### src/rtl/mcp_arb_pkg.sv
`default_nettype none
// ============================================================================
// Module   : mcp_arb_pkg
// Purpose  : Shared definitions for the MCP-channel arbiter: the FSM state
//            encodings and a constant-foldable ceiling-log2 helper used to
//            size index and counter vectors.
// Ports    : (package - none)
// Revision : 1.0 - initial release
// ============================================================================
package mcp_arb_pkg;

  typedef enum logic [1:0] {
    IDLE   = 2'd0,
    LAUNCH = 2'd1,
    HOLD   = 2'd2
  } state_t;

  // Ceiling log2, floored at 1 so a vector sized by it is never zero-width.
  function automatic int clog2(input int value);
    int r;
    r = 0;
    while ((1 << r) < value) r++;
    if (r < 1) r = 1;
    return r;
  endfunction

endpackage : mcp_arb_pkg
`default_nettype wire

### src/rtl/mcp_arb_rr_pick.sv
`default_nettype none
// ============================================================================
// Module   : rr_pick
// Purpose  : Combinational round-robin picker. Searches req starting at ptr,
//            wrapping modulo N, and reports the first set requester.
// Ports    : req    in  N    request vector
//            ptr    in  IDW  search start index (0..N-1)
//            onehot out N    one-hot winner (zero when no request)
//            idx    out IDW  winner index (zero when no request)
//            any    out 1    at least one request present
// Revision : 1.0 - initial release
// ============================================================================
module rr_pick #(
  parameter int N   = 4,
  parameter int IDW = 2
) (
  input  logic [N-1:0]   req,
  input  logic [IDW-1:0] ptr,
  output logic [N-1:0]   onehot,
  output logic [IDW-1:0] idx,
  output logic           any
);

  logic [IDW-1:0] w_pos;

  // Walk offsets from farthest to nearest so the nearest set bit (relative
  // to ptr) is the last one assigned and therefore wins.
  always_comb begin
    onehot = '0;
    idx    = '0;
    w_pos  = '0;
    any    = |req;
    for (int k = N - 1; k >= 0; k--) begin
      w_pos = IDW'((int'(ptr) + k) % N);
      if (req[w_pos]) begin
        onehot        = '0;
        onehot[w_pos] = 1'b1;
        idx           = w_pos;
      end
    end
  end

endmodule : rr_pick
`default_nettype wire

### src/rtl/mcp_arb.sv
`default_nettype none
// ============================================================================
// Module   : mcp_arb
// Purpose  : Round-robin arbiter feeding a multi-cycle-path channel. A winner
//            is launched with a one-cycle aen/gnt pulse, then the arbiter
//            stays busy so launches are spaced at least GAP cycles apart.
// Ports    : aclk   in  1     clock (rising edge)
//            arst_n in  1     asynchronous active-low reset
//            en     in  1     arbitration enable
//            req    in  N     per-requester level request
//            data   in  N*DW  per-requester payload, slice [i*DW +: DW]
//            gnt    out N     one-hot one-cycle grant
//            aen    out 1     one-cycle MCP launch pulse (flop)
//            adata  out DW    winner payload, held until next launch (flop)
//            aid    out IDW   winner index, held until next launch (flop)
//            busy   out 1     high while in LAUNCH or HOLD
// Revision : 1.0 - initial release
// ============================================================================
module mcp_arb
  import mcp_arb_pkg::*;
#(
  parameter int N   = 4,
  parameter int DW  = 8,
  parameter int GAP = 8,
  localparam int IDW = clog2(N)
) (
  input  logic            aclk,
  input  logic            arst_n,
  input  logic            en,
  input  logic [N-1:0]    req,
  input  logic [N*DW-1:0] data,
  output logic [N-1:0]    gnt,
  output logic            aen,
  output logic [DW-1:0]   adata,
  output logic [IDW-1:0]  aid,
  output logic            busy
);

  // HOLD lasts GAP-2 cycles; with LAUNCH and the one IDLE sampling cycle the
  // launch period under continuous requests is exactly GAP.
  localparam int c_HOLD_CYC = GAP - 2;
  localparam int CW         = clog2(GAP);
  localparam int c_LOAD     = (c_HOLD_CYC > 0) ? (c_HOLD_CYC - 1) : 0;

  generate
    if (GAP < 2) begin : g_bad_gap
      $error("mcp_arb: GAP must be at least 2");
    end
    if ((N < 2) || (N > 16)) begin : g_bad_n
      $error("mcp_arb: N must be in 2..16");
    end
  endgenerate

  state_t         r_state, w_state_nxt;
  logic [CW-1:0]  r_cnt, w_cnt_nxt;
  logic [IDW-1:0] r_ptr, w_ptr_nxt;
  logic           r_aen;
  logic [N-1:0]   r_gnt;
  logic [DW-1:0]  r_adata;
  logic [IDW-1:0] r_aid;

  logic           w_launch;
  logic [N-1:0]   w_onehot;
  logic [IDW-1:0] w_idx;
  logic           w_any;
  logic [DW-1:0]  w_win_data;

  rr_pick #(
    .N   (N),
    .IDW (IDW)
  ) u_rr_pick (
    .req    (req),
    .ptr    (r_ptr),
    .onehot (w_onehot),
    .idx    (w_idx),
    .any    (w_any)
  );

  // AND-OR payload mux driven by the one-hot winner.
  always_comb begin
    w_win_data = '0;
    for (int i = 0; i < N; i++) begin
      if (w_onehot[i]) w_win_data = data[i*DW +: DW];
    end
  end

  always_comb begin
    w_state_nxt = r_state;
    w_cnt_nxt   = r_cnt;
    w_launch    = 1'b0;
    w_ptr_nxt   = (w_idx == IDW'(N - 1)) ? '0 : w_idx + IDW'(1);
    case (r_state)
      IDLE: begin
        if (en && w_any) begin
          w_launch    = 1'b1;
          w_state_nxt = LAUNCH;
        end
      end
      LAUNCH: begin
        if (c_HOLD_CYC == 0) begin
          w_state_nxt = IDLE;
        end else begin
          w_state_nxt = HOLD;
          w_cnt_nxt   = CW'(c_LOAD);
        end
      end
      HOLD: begin
        if (r_cnt == '0) w_state_nxt = IDLE;
        else             w_cnt_nxt   = r_cnt - CW'(1);
      end
      default: w_state_nxt = IDLE;
    endcase
  end

  always_ff @(posedge aclk or negedge arst_n) begin
    if (!arst_n) begin
      r_state <= IDLE;
      r_cnt   <= '0;
      r_ptr   <= '0;
      r_aen   <= 1'b0;
      r_gnt   <= '0;
      r_adata <= '0;
      r_aid   <= '0;
    end else begin
      r_state <= w_state_nxt;
      r_cnt   <= w_cnt_nxt;
      r_aen   <= w_launch;
      r_gnt   <= w_launch ? w_onehot : '0;
      if (w_launch) begin
        r_ptr   <= w_ptr_nxt;
        r_adata <= w_win_data;
        r_aid   <= w_idx;
      end
    end
  end

  assign gnt   = r_gnt;
  assign aen   = r_aen;
  assign adata = r_adata;
  assign aid   = r_aid;
  assign busy  = (r_state != IDLE);

endmodule : mcp_arb
`default_nettype wire

### config.mk
export PLATFORM = ihp-sg13g2
export DESIGN_NAME = mcp_arb
export DESIGN_NICKNAME = d
export VERILOG_FILES = /design/src/rtl/mcp_arb_pkg.sv /design/src/rtl/mcp_arb_rr_pick.sv /design/src/rtl/mcp_arb.sv
export SDC_FILE = /design/constraint.sdc
export NUM_CORES = 1
export LEC_CHECK = 0
export BUFFER_PORTS_ARGS = -buffer_cell sg13g2_buf_1
export CAP_MARGIN = 20
export CELL_PAD_IN_SITES_DETAIL_PLACEMENT = 1
export CELL_PAD_IN_SITES_GLOBAL_PLACEMENT = 2
export CORE_ASPECT_RATIO = 1.1
export CORE_MARGIN = 24
export CORE_UTILIZATION = 32
export DETAILED_ROUTE_END_ITERATION = 7
export GPL_TIMING_DRIVEN = 0
export PLACE_DENSITY = 0.94
export SLEW_MARGIN = 20
export SYNTH_ARGS = -nofsm -noshare
export SYNTH_HDL_FRONTEND = slang
export SYNTH_HIERARCHICAL = 1
export SYNTH_SLANG_ARGS = --single-unit
### constraint.sdc
create_clock -name aclk -period 2.5 [get_ports aclk]
set_input_delay 0.125 -clock aclk [delete_from_list [all_inputs] [get_ports aclk]]
set_output_delay 0.125 -clock aclk [all_outputs]
set_load 0.05 [all_outputs]
### ihp-sg13g2_excerpts/config.mk
# From ihp-sg13g2/config.mk (excerpt)
# A value set with ?= is a default, which the design's own settings replace.
export DONT_USE_CELLS += \
sg13g2_lgcp_1 \
sg13g2_sighold \
sg13g2_slgcp_1 \
sg13g2_dfrbp_2
export IO_PLACER_V ?= Metal2
export IO_PLACER_H ?= Metal3
export MIN_ROUTING_LAYER    ?= Metal2
export MAX_ROUTING_LAYER    ?= Metal5
### ihp-sg13g2_excerpts/tech.lef
# From ihp-sg13g2/lef/sg13g2_tech.lef (excerpt)
LAYER Metal1
  TYPE ROUTING ;
  DIRECTION HORIZONTAL ;
  PITCH 0.42 ;
  WIDTH 0.16 ;
END Metal1
LAYER Metal2
  TYPE ROUTING ;
  DIRECTION VERTICAL ;
  PITCH 0.48 ;
  WIDTH 0.20 ;
END Metal2
LAYER Metal3
  TYPE ROUTING ;
  DIRECTION HORIZONTAL ;
  PITCH 0.42 ;
  WIDTH 0.20 ;
END Metal3
LAYER Metal4
  TYPE ROUTING ;
  DIRECTION VERTICAL ;
  PITCH 0.48 ;
  WIDTH 0.20 ;
END Metal4
LAYER Metal5
  TYPE ROUTING ;
  DIRECTION HORIZONTAL ;
  PITCH 0.42 ;
  WIDTH 0.20 ;
END Metal5
# From ihp-sg13g2/lef/sg13g2_stdcell.lef (excerpt)
SITE CoreSite
  CLASS CORE ;
  SIZE 0.48 BY 3.78 ;
END CoreSite
### ihp-sg13g2_excerpts/setRC.tcl
# From ihp-sg13g2/setRC.tcl (excerpt)
# kohm/um and pF/um, for estimates until the routed wires are extracted.
set_layer_rc -layer Metal2 -resistance 2.53519E-03 -capacitance 1.69121E-04
set_layer_rc -layer Metal3 -resistance 1.54329E-03 -capacitance 1.82832E-04
set_layer_rc -layer Metal4 -resistance 6.31424E-04 -capacitance 1.66454E-04
set_layer_rc -layer Metal5 -resistance 6.84051E-04 -capacitance 8.57431E-05
set_wire_rc -signal -resistance 2.07259E-03 -capacitance 1.73072E-04
set_wire_rc -clock -resistance 2.48603E-03 -capacitance 1.44812E-04
### ihp-sg13g2_excerpts/cells.lib
/* An excerpt, not the whole library; the values are those that the flow read. Cells: for some kinds
   of gate, the type with the most instances after synthesis (run 1). It also covers part of the
   worst setup path after layout (run 1). Some of that path's arcs have their delay table, with only
   the index points near the path's slews and loads. Where several tables fit an arc's edges, the
   slowest sets its delay; tables that set no delay on this path are left out. Everything else is
   left out. */
/* ihp-sg13g2/lib/sg13g2_stdcell_typ_1p20V_25C.lib */
library (sg13g2_stdcell_typ_1p20V_25C) {
  delay_model : table_lookup;
  capacitive_load_unit (1,pf);
  leakage_power_unit : "1pW";
  time_unit : "1ns";
  voltage_unit : "1V";
  nom_temperature : 25;
  nom_voltage : 1.2;
  operating_conditions (sg13g2_stdcell_typ_1p20V_25C) {
    process : 1;
    temperature : 25;
    voltage : 1.2;
  }
  lu_table_template (TIMING_DELAY_7x7ds1) {
    variable_1 : input_net_transition;
    variable_2 : total_output_net_capacitance;
  }
  cell (sg13g2_a21oi_1) {
    area : 9.072;
    cell_leakage_power : 114.477;
    pin (Y) {
      direction : "output";
      function : "!((A1*A2)+B1)";
      timing () {
        related_pin : "A2";
        timing_sense : negative_unate;
        timing_type : combinational;
        cell_rise (TIMING_DELAY_7x7ds1) {
          index_1 ("0.0186, 0.0966");
          index_2 ("0.001, 0.0234, 0.039");
          values ( \
            "0.0549455, 0.186451, 0.276798", \
            "0.0831245, 0.219637, 0.310125" \
          );
        }
      }
    }
    pin (A1) {
      direction : "input";
      capacitance : 0.00301392;
    }
    pin (A2) {
      direction : "input";
      capacitance : 0.00304949;
    }
    pin (B1) {
      direction : "input";
      capacitance : 0.00287829;
    }
  }
  cell (sg13g2_buf_1) {
    area : 7.2576;
    pin (X) {
      direction : "output";
      function : "A";
      timing () {
        related_pin : "A";
        timing_sense : positive_unate;
        timing_type : combinational;
        cell_rise (TIMING_DELAY_7x7ds1) {
          index_1 ("0.0186, 0.0966");
          index_2 ("0.001, 0.0234, 0.039, 0.0648");
          values ( \
            "0.0497009, 0.115315, 0.158891, 0.230819", \
            "0.0829743, 0.149228, 0.192875, 0.26469" \
          );
        }
      }
    }
    pin (A) {
      direction : "input";
      capacitance : 0.00226339;
    }
  }
  cell (sg13g2_buf_8) {
    area : 23.5872;
    pin (X) {
      direction : "output";
      function : "A";
      timing () {
        related_pin : "A";
        timing_sense : positive_unate;
        timing_type : combinational;
        cell_fall (TIMING_DELAY_7x7ds1) {
          index_1 ("0.0186, 0.0966, 0.174");
          index_2 ("0.001, 0.1872");
          values ( \
            "0.0630408, 0.128584", \
            "0.100198, 0.166951", \
            "0.124937, 0.193854" \
          );
        }
      }
    }
    pin (A) {
      direction : "input";
      capacitance : 0.00856578;
    }
  }
  cell (sg13g2_dfrbpq_1) {
    area : 48.9888;
    cell_leakage_power : 510.516;
    pin (Q) {
      direction : "output";
      function : "IQ";
      timing () {
        related_pin : "CLK";
        timing_sense : non_unate;
        timing_type : rising_edge;
        cell_fall (TIMING_DELAY_7x7ds1) {
          index_1 ("0.0186, 0.0966");
          index_2 ("0.001, 0.0234, 0.039");
          values ( \
            "0.154285, 0.209118, 0.243731", \
            "0.191894, 0.246853, 0.281603" \
          );
        }
      }
    }
    pin (CLK) {
      direction : "input";
      capacitance : 0.00276968;
    }
    pin (D) {
      direction : "input";
      capacitance : 0.00141962;
    }
    pin (RESET_B) {
      direction : "input";
      capacitance : 0.00508666;
    }
    ff (IQ,IQN) {
      clear : "RESET_B'";
      clocked_on : "CLK";
      next_state : "D";
    }
  }
  cell (sg13g2_inv_1) {
    area : 5.4432;
    cell_leakage_power : 63.0032;
    pin (Y) {
      direction : "output";
      function : "!(A)";
    }
    pin (A) {
      direction : "input";
      capacitance : 0.00286745;
    }
  }
  cell (sg13g2_nand2_1) {
    area : 7.2576;
    pin (Y) {
      direction : "output";
      function : "!(A*B)";
      timing () {
        related_pin : "A";
        timing_sense : negative_unate;
        timing_type : combinational;
        cell_rise (TIMING_DELAY_7x7ds1) {
          index_1 ("0.0966, 0.174");
          index_2 ("0.001, 0.0234, 0.039");
          values ( \
            "0.0437056, 0.129513, 0.174291", \
            "0.0541793, 0.163308, 0.213434" \
          );
        }
      }
    }
    pin (A) {
      direction : "input";
      capacitance : 0.00288593;
    }
    pin (B) {
      direction : "input";
      capacitance : 0.00297812;
    }
  }
  cell (sg13g2_o21ai_1) {
    area : 9.072;
    pin (Y) {
      direction : "output";
      function : "!((A1+A2)*B1)";
      timing () {
        related_pin : "B1";
        timing_sense : negative_unate;
        timing_type : combinational;
        when : "(!A1 * A2)";
        cell_rise (TIMING_DELAY_7x7ds1) {
          index_1 ("0.0186, 0.0966");
          index_2 ("0.001, 0.0234");
          values ( \
            "0.0262113, 0.103863", \
            "0.049992, 0.147256" \
          );
        }
      }
    }
    pin (A1) {
      direction : "input";
      capacitance : 0.00337155;
    }
    pin (A2) {
      direction : "input";
      capacitance : 0.0033406;
    }
    pin (B1) {
      direction : "input";
      capacitance : 0.00320963;
    }
  }
}
## Word-level counts from Yosys, hierarchy flattened

Index checks and enable logic that the tools add are counted.
Widths: inputs -> output; s select.

- Output and inout port bits: 16
- Bits of input ports: 39
- Bits in registers: 22
- Logic and storage cells: 75

- Mux-type cells: 37
- Reduce and logical (&&, ||, !) cells: 12
- Add/subtract/negate cells: 5
- Order comparisons: 8
- Equal/unequal tests: 6

Operator list:

| cell | count |
|---|---|
| $mux 8 | 4 |
| $mux 4 | 5 |
| $mux 2 | 7 |
| $lt 2x3->1 const B | 4 |
| $mux 1 | 10 |
| $bmux 1 s2 | 4 |
| $demux 1 s2 | 4 |
| $ge 2x1->1 const B | 4 |
| $ne 2x2->1 const B | 3 |
| $pmux 2 s3 | 1 |
| $pmux 3 s2 | 1 |
| $logic_and 1x1->1 | 5 |
| $add 2x1->2 const B | 2 |
| $add 2x2->2 const B | 2 |
| $eq 2x2->1 const B | 2 |
| $reduce_and 2->1 | 2 |
| $reduce_bool 2->1 | 2 |
| $reduce_or 4->1 | 1 |
| $logic_not 3->1 | 1 |
| $mux 3 | 1 |
| $sub 3x1->3 const B | 1 |
| $eq 2x1->1 const B | 1 |
| $logic_not 2->1 | 1 |

## Depth between registers and ports, before layout

Gate-level depths: netlist (run 1).

- Depth after elaboration: 13
- Gate-level depth with buffers: 10
- Depth with buffers taken out: 7

## Cells and area by module

Netlist (run 1), hierarchy kept.

By module, submodules not included:

| module | instances | area each (µm²) | sequential area each (µm²) | cells each |
|---|---|---|---|---|
| mcp_arb | 1 | 2010.0 | 1077.8 | 122 |
| rr_pick | 1 | 313.9 | 0.0 | 34 |

## Worst setup path before layout (run 1)

No wires, ideal clock.

- Kind: register to register
- Start: register r_ptr[1]
- End: register r_adata[6] (netlist: adata[6])
- Setup time: 127 ps
- Data required time: 2373 ps
- Arrival time: 1089 ps
- Cell stages (with the launch flop): 9
- Period minus slack after synthesis: 1216 ps
- Path slack: 1284 ps
- Path through: dfrbpq_1 -> buf_8 -> nand2_1 -> a21o_1 -> a21oi_1 -> nor2b_1 -> a221oi_1 -> or3_1 -> a22oi_1

- Longest elaborated chain between the ends: 13

Ends and longest elaborated chain:

| element | line | RTL |
|---|---|---|
| from (decl) | mcp_arb.sv:56 | `logic [IDW-1:0] r_ptr, w_ptr_nxt;` |
| from (signal assigned) | mcp_arb.sv:130 | `r_ptr <= w_ptr_nxt;` |
| $add 2x2->2 | mcp_arb_rr_pick.sv:34 | `w_pos = IDW'((int'(ptr) + k) % N);` |
| $lt 2x3->1 (not written as such) or $ge 2x1->1 (tied branches) | mcp_arb_rr_pick.sv:37 | `onehot[w_pos] = 1'b1;` |
| $logic_and 1x1->1 (not written as such) | mcp_arb_rr_pick.sv:37 |  |
| $mux 1 (not written as such) | mcp_arb_rr_pick.sv:37 |  |
| $demux 1 s2 | mcp_arb_rr_pick.sv:37 |  |
| $mux 4 (3 in a row) | mcp_arb_rr_pick.sv:35 | `if (req[w_pos]) begin` |
| $mux 4 (*) | mcp_arb_rr_pick.sv:35 |  |
| named net w_onehot[0] | mcp_arb.sv:63 | `logic [N-1:0] w_onehot;` |
| $mux 8 (*) (4 in a row) | mcp_arb.sv:83 | `if (w_onehot[i]) w_win_data = data[i*DW +: DW];` |
| to (signal assigned) | mcp_arb.sv:131 | `r_adata <= w_win_data;` |
| to (decl) | mcp_arb.sv:59 | `logic [DW-1:0] r_adata;` |

Mark *: on every way through the listed nets, which the timed path passes. The rest lies on a longest branch. The select of a mux whose other input is x is not followed.
A chain may end at the register's enable or synchronous reset.

## Worst setup path after layout (run 1)

- Start: register r_ptr[1]
- End: register r_adata[5] (netlist: adata[5])

RTL lines:

| element | line |
|---|---|
| $add 2x2->2 | mcp_arb_rr_pick.sv:34 |
| $lt 2x3->1 (not written as such) or $ge 2x1->1 (tied branches) | mcp_arb_rr_pick.sv:37 |
| $logic_and 1x1->1 (not written as such) | mcp_arb_rr_pick.sv:37 |
| $mux 1 (not written as such) | mcp_arb_rr_pick.sv:37 |
| $demux 1 s2 | mcp_arb_rr_pick.sv:37 |
| $mux 4 (3 in a row) | mcp_arb_rr_pick.sv:35 |
| $mux 4 (*) | mcp_arb_rr_pick.sv:35 |
| named net w_onehot[1] | mcp_arb.sv:63 |
| $mux 8 (*) (3 in a row) | mcp_arb.sv:83 |

Marks and branches as above.

## The excerpt's cells in the synthesized netlist (run 1)

Cells by type:

| library cell | count | total area (µm²) |
|---|---|---|
| a21oi_1 | 26 | 235.9 |
| dfrbpq_1 | 22 | 1077.8 |
| inv_1 | 18 | 98.0 |
| o21ai_1 | 15 | 136.1 |
| nand2_1 | 12 | 87.1 |
| buf_8 | 2 | 47.2 |
| types not in the excerpt (17) | 61 | 641.9 |
| total | 156 | 2323.8 |

## Slew, load and delay along the final worst setup path (run 1)

Extracted parasitics: loads include the wires, and delays are computed at the effective capacitance, not at the whole load.

- Kind: register to register
- Launch clock arrival: 0.1866 ns

Arcs:

| library cell | timing arc | transitions | wire delay to the input (ns) | input slew (ns) | load (pF) | cell delay (ns) | arrival at the output (ns) |
|---|---|---|---|---|---|---|---|
| dfrbpq_1 | CLK -> Q | rise -> fall | 0.0000 | 0.0437 | 0.0154 | 0.2016 | 0.3883 |
| buf_8 | A -> X | fall -> fall | 0.0002 | 0.0554 | 0.0122 | 0.0845 | 0.4730 |
| buf_1 | A -> X | fall -> fall | 0.0001 | 0.0214 | 0.0329 | 0.1300 | 0.6030 |
| nand2_1 | A -> Y | fall -> rise | 0.0007 | 0.1075 | 0.0081 | 0.0734 | 0.6771 |
| nand2_1 | B -> Y | rise -> fall | 0.0000 | 0.0571 | 0.0036 | 0.0588 | 0.7359 |
| a221oi_1 | B1 -> Y | fall -> rise | 0.0000 | 0.0445 | 0.0313 | 0.3752 | 1.1112 |
| buf_2 | A -> X | rise -> rise | 0.0008 | 0.4405 | 0.0182 | 0.2001 | 1.3121 |
| buf_1 | A -> X | rise -> rise | 0.0000 | 0.0604 | 0.0365 | 0.1699 | 1.4820 |
| a21oi_1 | A1 -> Y | rise -> fall | 0.0005 | 0.1542 | 0.0046 | 0.1017 | 1.5842 |
| o21ai_1 | B1 -> Y | fall -> rise | 0.0000 | 0.0685 | 0.0041 | 0.0539 | 1.6382 |
| a22oi_1 | B1 -> Y | rise -> fall | 0.0000 | 0.0832 | 0.0068 | 0.0872 | 1.7254 |
| a21oi_1 | A2 -> Y | fall -> rise | 0.0001 | 0.0906 | 0.0018 | 0.0859 | 1.8114 |

- Arrival time: 1.8114 ns
- Data required time: 2.5653 ns
- Path slack: 0.7539 ns

==> impl_metrics.toml, run 1 <==
[status]
status = "complete, no violations"

[finish]
fillCellCount = 522
fin_cells = 227
final_nets = 266
fin_util = 0.426
area_growth_pct = 23.6
drive_gt1_frac = 0.0661
final_area_um2 = 2870
antennaDiodeCount = 0

[synthesis]
synth_ff_type = "dfrbpq_1"
ys_ff_latch = 22
ys_types = 23
synth_top_cell_by_area = "dfrbpq_1"
syn_inst = 156
yosys_warnings = 4
syn-num-nets = 195
synth-seq-area-share = 0.464
synthTopCellsByCount = "a21oi_1, dfrbpq_1, inv_1"
synth.area.top_cells = "dfrbpq_1, a21oi_1, o21ai_1"
synth.avg_cell_area_um2 = 14.9
yosysMostFrequentCell = "a21oi_1"
netlist_area_um2 = 2320
synth_top_cell_area_share = 0.464

[global_route]
grt_remaining_overflow = 0
antenna_found_initial = 0
gr-usage-all-layers = 0.0462
grt_pass1_vias = 1407
grt_pass1_wl_mm = 9.16
grt_max_degree = 9

[setup_path]
rr_worst_depth = 11
worstPathCellList = "buf_8 -> buf_1 -> nand2_1 -> nand2_1 -> a221oi_1 -> buf_2 -> buf_1 -> a21oi_1 -> o21ai_1 -> a22oi_1 -> a21oi_1"
cp_data_required_time_ns = 2.57
slowest_delay_ns = 0.38
path_buf_inv = 4
startpoint_type = "flip-flop"
r2r_setup_slack_ns = 0.75
crit_path_max_fanout = 8
endpoint_kind = "flip-flop"
crit_family = "compound AO/OA/AOI/OAI gates"
arrival_ns = 1.81
r2r_start = "r_ptr[1]"
critPathKind = "flip-flop to flip-flop"
r2r-end = "adata[5]"
cp_slowest_cell = "a221oi_1"

[detailed_routing]
dr_wl_metal3_mm = 2.75
drt-pass1-iter-count = 4
wl_metal2_mm = 3.16
drt_wl_total_mm = 5.96
route.metal4.wl_um = 49
routed.top_layer = "Metal4"
ant_nets = 0
vias = 1270
viasPerCell = 5.59
drc_errors = 0
drtIter0Drc = 53
post_drt_wl_per_cell_um = 26.2

[cts]
h-tree-depth = 2
clkSinkCount = 22
cts_buffers = 5
clock_tree.root_cell = "buf_4"
cts_hold_buf = 0
postCtsSetupBuffers = 0
ctsResizeCount = 0
clkTransAtPathRegs_ns = 0.04
clockBufferDepth = 2
clock_latency_ns = 0.19
cts_tree = "done"

[sta]
hold_violations = 0
worstMarginPinSlew_ns = 0.440
drv_fanout = 0
finalCritPeriodShare = 0.698
max-slew-margin-rel = 0.824
fin_tns_setup_ns = 0
drv_slew = 0
setup_viol = 0
fmax_mhz = 573
clock_skew_ns = 0.00288
period_minus_slack_ns = 1.75
rsz0062_at_grt = "no"

[die]
nWellTaps = 0
pin_count = 55
die_w_um = 129
die_y_um = 137
rows = 22
initial_core_util = 0.345
coreArea_um2 = 6750
die-area_um2 = 17800

[pwr]
power_frac_clock = 0.101
leakage_uw = 0.230
worst_ir_drop_vdd_mv = 2.81
power_frac_comb = 0.426
power.switching_uw = 562
power_density_nw_per_um2 = 533
switching_share = 0.368
seq_power_share = 0.473
internal-power_uw = 967

[hold_path]
min_to = "adata[6]"
hold_class = "primary input to flip-flop"
holdPathStages = 3
hold_start = "data[30]"

[run]
maxCapViolCount = 0

[placement]
routabilityCongestion = 0.567
port_buffers = 54
place_area_um2 = 2790
dp_cells = 220
dp_hpwl_mm = 5.07
[per-stage QoR]
step                      hold WS [ns]  total power (uW)  worst slack [ns]
after CTS                        0.135              1550             0.730
final                            0.140              1530             0.754
after global placement           0.297              1360              1.05
after global routing             0.153              1630             0.562
after floorplan                  0.222              1200              1.28
after detailed placement         0.291              1390             0.758
[tightest hold or removal path, delay by kind of cell]
kind / cells / cell delay [ns]
buffers and inverters: 1 / 0.05
AOI/OAI and AO/OA: 2 / 0.12
[layout by cell type, fill, tap and decap left out, types with 5 or more instances in the layout]
master / synthesis / final
a21oi_1: 26 / 26
a221oi_1: 5 / 5
a22oi_1: 11 / 11
and2_1: 5 / 5
buf_1: 0 / 64
buf_4: 3 / 8
dfrbpq_1: 22 / 22
inv_1: 18 / 20
nand2_1: 12 / 12
nor2_1: 13 / 13
o21ai_1: 15 / 15
[power by group through the flow]
| stage | combinational [uW] | clock (uW) | sequential (uW) |
|---|---|---|---|
| after detailed placement | 660 | 0 | 732 |
| after floorplan | 331 | 0 | 872 |
| after global routing | 720 | 173 | 736 |
| final | 652 | 154 | 724 |
| after global placement | 632 | 0 | 729 |
| after CTS | 662 | 160 | 726 |
[layout make-up]
class / instances / area, um2 / area share
sequential: 22 / 1080 / 0.375
clock inverter: 2 / 10.9 / 0.00379
timing repair buffer: 64 / 464 / 0.162
multi-input combinational: 107 / 1010 / 0.352
clock buffer: 5 / 72.6 / 0.0253
inverter: 19 / 116 / 0.0404
buffer: 8 / 118 / 0.0411
[layer usage]
layer,up-vias,track usage
Metal1,698,-
Metal2,560,0.110
Metal3,12,0.0773
Metal4,0,0
Metal5,-,0
[cell families after synthesis]
| logic type | count (synthesis) | synth area share |
|---|---|---|
| AO/OA/AOI/OAI | 59 | 0.254 |
| AND/OR/NAND/NOR | 45 | 0.160 |
| buffers and inverters | 27 | 0.101 |
| flip-flops | 22 | 0.464 |
| multiplexers | 2 | 0.0156 |
| XOR/XNOR | 1 | 0.00625 |
[worst max-delay path by stage]
stage,from,endpoint,depth (start not counted)
after global routing,r_ptr[1],adata[5],11
after CTS,r_ptr[1],adata[5],11
after floorplan,r_ptr[1],adata[6],8
after global placement,req[2],adata[7],8
after detailed placement,r_ptr[1],adata[5],11
final,r_ptr[1],adata[5],11
[sequential cells by signal, summed over array words and instances (netlist names)]
register,count
adata,8
r_state,2
gnt,4
r_ptr,2
aen,1
r_cnt,3
aid,2
Note: power is estimated with default switching activity, not from simulation.
==> run 2: changes to the inputs <==
- CORE_UTILIZATION: 32 -> 27
- PLACE_DENSITY: 0.94 -> 0.85
- clock period: 2.5 -> 1.4 ns (I/O delays scaled with it)
==> run 2 against run 1 <==
Cell count rose by 4.4%. Fmax increased by 34%. Design area grew 6.8%. Total power increased by 89%. Wire length up 6.2%. Hold slack got worse by 0.058 ns. Combinational power grew 100%. Sequential power rose by 80%. Via count increased by 6.4%. Core utilization is 5.8 points lower.
==> impl_metrics.toml, run 2 (synthesis results as in run 1) <==
[status]
status = "complete, no violations"

[cts]
cts_hold_buf = 0
clock_tree.root_cell = "buf_4"
cts_tree = "done"
cts_buffers = 5
clockBufferDepth = 2
h-tree-depth = 2
clkSinkCount = 22
clock_latency_ns = 0.19
clkTransAtPathRegs_ns = 0.04

[sta]
hold_violations = 0
setup_viol = 0
fin_tns_setup_ns = 0
clock_skew_ns = 0.00238
drv_slew = 0
max-slew-margin-rel = 0.897
finalCritPeriodShare = 0.929
worstMarginPinSlew_ns = 0.259
rsz0062_at_grt = "no"
period_minus_slack_ns = 1.30
drv_fanout = 0
fmax_mhz = 769

[global_route]
grt_max_degree = 9
grt_remaining_overflow = 0
grt_pass1_vias = 1435
gr-usage-all-layers = 0.0437
antenna_found_initial = 0
grt_pass1_wl_mm = 9.59

[setup_path]
critPathKind = "flip-flop to flip-flop"
rr_worst_depth = 12
cp_data_required_time_ns = 1.47
endpoint_kind = "flip-flop"
startpoint_type = "flip-flop"
r2r_start = "r_ptr[1]"
crit_family = "buffers and inverters"
path_buf_inv = 5
crit_path_max_fanout = 8
worstPathCellList = "buf_8 -> buf_8 -> nand2b_1 -> a21o_1 -> a21oi_1 -> buf_4 -> buf_4 -> buf_8 -> a21oi_1 -> o21ai_1 -> a22oi_1 -> a21oi_1"
cp_slowest_cell = "dfrbpq_2"
r2r-end = "adata[4]"
r2r_setup_slack_ns = 0.1
arrival_ns = 1.37
slowest_delay_ns = 0.20

[detailed_routing]
drc_errors = 0
viasPerCell = 5.70
drt-pass1-iter-count = 4
drt_wl_total_mm = 6.33
ant_nets = 0
vias = 1351
post_drt_wl_per_cell_um = 26.7
drtIter0Drc = 106

[hold_path]
holdPathStages = 3
min_to = "adata[6]"
hold_class = "primary input to flip-flop"
hold_start = "data[30]"

[run]
maxCapViolCount = 0

[pwr]
power_density_nw_per_um2 = 941
switching_share = 0.361
leakage_uw = 0.321
power.switching_uw = 1040
internal-power_uw = 1840
worst_ir_drop_vdd_mv = 8.11
power_frac_clock = 0.094
power_uw = 2880
power_frac_comb = 0.455
seq_power_share = 0.450

[placement]
port_buffers = 54
routabilityCongestion = 0.509
dp_hpwl_mm = 5.21
dp_cells = 221

[die]
die_w_um = 136
nWellTaps = 0
die-area_um2 = 19800
die_y_um = 145
rows = 25
coreArea_um2 = 8350
pin_count = 55
initial_core_util = 0.278

[finish]
fin_cells = 237
area_growth_pct = 31.9
fillCellCount = 651
layout.cells.most_common = "buf_1"
antennaDiodeCount = 0
drive_gt1_frac = 0.131
final_nets = 276
largest_reg_flops = 8
most-common-layout-cells = "buf_1, a21oi_1, dfrbpq_1"
[run 2: cell types whose count changed in the layout (fill, tap and decap cells not counted), sizes merged]
cell / before / now
buf: 77 / 87
[run 2: per-layer routing]
layer	up-vias	wire length, um	track usage
Metal1	716	-	-
Metal2	624	3490	0.106
Metal3	11	2770	0.0720
Metal4	0	67	0
Metal5	-	0	0
[run 2: power groups by stage]
stage	clock network (uW)	registers [uW]	logic (uW)
CTS	283	1300	1230
global route	310	1320	1440
detailed placement	0	1310	1180
floorplan	0	1560	590
global placement	0	1300	1130
finish	273	1300	1310
[run 2: through the flow]
stage / area (um2) / utilization / setup slack, ns / hold WS [ns]
after global placement: 2720 / 0.325 / -0.0661 / 0.272
after global routing: 3070 / 0.367 / 0.00624 / 0.0905
final: 3070 / 0.367 / 0.0995 / 0.0826
after floorplan: 2320 / - / 0.184 / 0.167
after detailed placement: 2800 / 0.335 / -0.337 / 0.282
after CTS: 2950 / 0.353 / 0.00865 / 0.0785
[run 2: area by class of cell]
cell class	count	area, um2	area share
Buffer	8	132	0.0432
Sequential cell	22	1080	0.352
Clock inverter	2	10.9	0.00355
Clock buffer	5	72.6	0.0237
Inverter	19	118	0.0385
Multi-Input combinational cell	107	1020	0.333
Timing Repair Buffer	74	631	0.206
[run 2: worst register-to-register path: stages, from the launching register on]
cell and delay (ns):
dfrbpq_2 0.20, buf_8 0.08, buf_8 0.08, nand2b_1 0.08
a21o_1 0.12, a21oi_1 0.08, buf_4 0.13, buf_4 0.11
buf_8 0.08, a21oi_1 0.04, o21ai_1 0.05, a22oi_1 0.08
a21oi_1 0.08
[run 2: timing repair]
item,in CTS,in global routing
cloned,0,0
resized for setup,9,16
pin swaps,2,8
setup buffers,6,3
setup endpoints to repair,12,11
[run 2: worst max path at each step]
stage	startpoint	end	slack, ns	depth (start not counted)
6_report	r_ptr[1]	adata[4]	0.1	12
5_1_grt	r_ptr[1]	adata[3]	0.006	12
4_1_cts	r_ptr[1]	adata[4]	0.009	12
3_5_place_dp	r_ptr[1]	adata[4]	-0.34	11
3_3_place_gp	r_ptr[0]	adata[4]	-0.07	7
2_1_floorplan	r_ptr[1]	adata[6]	0.18	8
==> run 3: changes to the inputs <==
- CORE_UTILIZATION: 27 -> 28
- PLACE_DENSITY: 0.85 -> 0.87
- SYNTH_HIERARCHICAL: 1 -> default
==> run 3 against run 2 <==
Flip-flop and latch count unchanged. Critical path depth down 4. Largest cell class unchanged. Cell count down 16%. Clock power up 3%. Sequential share of layout area up 3.9 points. Largest power group is now sequential cells. Synthesized area down 5.4%. Total power down 6.7%. Critical endpoint unchanged. Design area down 10%. First-iteration DRC count down 44%. Core utilization up 0.74 points.
==> impl_metrics.toml, run 3 <==
[setup_path]
cp_data_required_time_ns = 1.47
endpoint_kind = "flip-flop"
r2r_setup_slack_ns = 0.17
rr_worst_depth = 8
slowest_delay_ns = 0.23
worstPathCellList = "buf_8 -> buf_1 -> nor2b_1 -> a221oi_1 -> nor2b_2 -> buf_2 -> a22oi_1 -> a22oi_1"
startpoint_type = "flip-flop"
crit_path_max_fanout = 8
arrival_ns = 1.29
cp_slowest_cell = "dfrbpq_1"
path_buf_inv = 3
r2r-end = "adata[4]"
cpMostUsedCell = "a22oi_1"
crit_family = "buffers and inverters"
r2r_start = "r_ptr[1]"
critPathKind = "flip-flop to flip-flop"

[die]
coreArea_um2 = 7340
initial_core_util = 0.299
die_y_um = 141
die-area_um2 = 18700
nWellTaps = 0
pin_count = 55
die_w_um = 132
rows = 23

[sta]
fmax_mhz = 815
fin_tns_setup_ns = 0
clock_skew_ns = 0.00773
drv_fanout = 0
hold_violations = 0
period_minus_slack_ns = 1.23
setup_viol = 0
drv_slew = 0
worstMarginPinSlew_ns = 0.252
rsz0062_at_grt = "no"
max-slew-margin-rel = 0.900
finalCritPeriodShare = 0.876

[detailed_routing]
drt-pass1-iter-count = 4
vias = 1168
viasPerCell = 5.87
post_drt_wl_per_cell_um = 29.6
drt_wl_total_mm = 5.88
ant_nets = 0
drc_errors = 0
drtIter0Drc = 59

[finish]
largest_reg_flops = 8
antennaDiodeCount = 0
area_growth_pct = 25.2
most-common-layout-cells = "buf_1, dfrbpq_1, inv_1"
layout.cells.most_common = "buf_1"
fin_cells = 199
drive_gt1_frac = 0.101
fin_util = 0.375
final_nets = 238
fillCellCount = 551

[synthesis]
yosysMostFrequentCell = "dfrbpq_1"
synth.avg_cell_area_um2 = 17.2
synth_top_cell_by_area = "dfrbpq_1"
syn-num-nets = 167
synth_top_cell_area_share = 0.490
yosys_warnings = 1
synth_ff_type = "dfrbpq_1"
ys_types = 24
ys_ff_latch = 22
synthTopCellsByCount = "dfrbpq_1, a22oi_1, inv_1"
syn_inst = 128
netlist_area_um2 = 2200
synth-seq-area-share = 0.490
synth.area.top_cells = "dfrbpq_1, a22oi_1, a221oi_1"

[hold_path]
min_to = "adata[1]"
hold_class = "primary input to flip-flop"
hold_start = "data[1]"
holdPathStages = 3

[cts]
h-tree-depth = 2
postCtsSetupBuffers = 0
clockBufferDepth = 2
clock_latency_ns = 0.19
cts_tree = "done"
clock_tree.root_cell = "buf_4"
cts_buffers = 5
clkTransAtPathRegs_ns = 0.05
clkSinkCount = 22

[placement]
port_buffers = 53
dp_cells = 192
routabilityCongestion = 0.571
dp_hpwl_mm = 5.01

[pwr]
leakage_uw = 0.279
worst_ir_drop_vdd_mv = 8.13
power_density_nw_per_um2 = 978

[global_route]
grt_pass1_wl_mm = 8.83
grt_remaining_overflow = 0
gr-usage-all-layers = 0.0435
antenna_found_initial = 0
grt_max_degree = 9
grt_pass1_vias = 1352

[run]
maxCapViolCount = 0

[status]
status = "complete, no violations"
[run 3: how the worst max path moves through the flow]
stage	to	from	slack, ns	cells after the start
after global placement	adata[5]	r_ptr[1]	0.33	6
after detailed placement	adata[4]	r_ptr[1]	0.06	8
final	adata[4]	r_ptr[1]	0.17	8
after CTS	adata[4]	r_ptr[1]	0.06	8
after global routing	adata[4]	r_ptr[1]	0.01	8
after floorplan	adata[0]	r_state[0]	0.33	6
[run 3: area by class of cell]
class,instances,area (um2),share of cell area
Timing Repair Buffer,64,470,0.171
Clock inverter,2,10.9,0.00396
Multi-Input combinational cell,80,885,0.322
Inverter,19,107,0.0389
Sequential cell,22,1080,0.392
Clock buffer,5,72.6,0.0264
Buffer,7,129,0.0468
[run 3: layer usage]
layer | wire length (um) | part of all wire | vias up | GRT usage
Metal1 | - | - | 625 | -
Metal2 | 2710 | 0.46 | 532 | 0.0893
Metal3 | 3080 | 0.52 | 11 | 0.0822
Metal4 | 91 | 0.015 | 0 | 0.00323
Metal5 | 0 | 0 | - | 0
[run 3: cells by family (layout without fill, tap and decap cells)]
| kind of cell | after synthesis | in the layout | synth area share |
|---|---|---|---|
| AO/OA/AOI/OAI | 44 | 44 | 0.230 |
| AND/OR/NAND/NOR | 32 | 32 | 0.130 |
| buffers and inverters | 26 | 97 | 0.107 |
| flip-flops | 22 | 22 | 0.490 |
| multiplexers | 4 | 4 | 0.0421 |
[run 3: worst min-delay path, stage by stage]
cell	delay [ns]
buf_1	0.05
a22oi_1	0.06
a22oi_1	0.06
[run 3: per-stage QoR]
stage               instance area [um2]  total power (uW)  setup WS [ns]  hold slack, ns
floorplan                          2200              2120          0.328           0.167
global placement                   2580              2390          0.332           0.275
detailed placement                 2660              2440         0.0601           0.287
CTS                                2750              2720         0.0642          0.0783
global route                       2750              2860         0.0149          0.0784
finish                             2750              2690          0.173          0.0785
[run 3: what timing repair did]
action / in CTS / in global routing
hold buffers: 0 / 0
gates resized for setup: 0 / 3
setup endpoints to repair: 0 / 7
[run 3: report_power, final]
part           switching, uW  internal, uW
clock                    145           136
sequential              89.8          1200
combinational            718           407
total                    952          1740
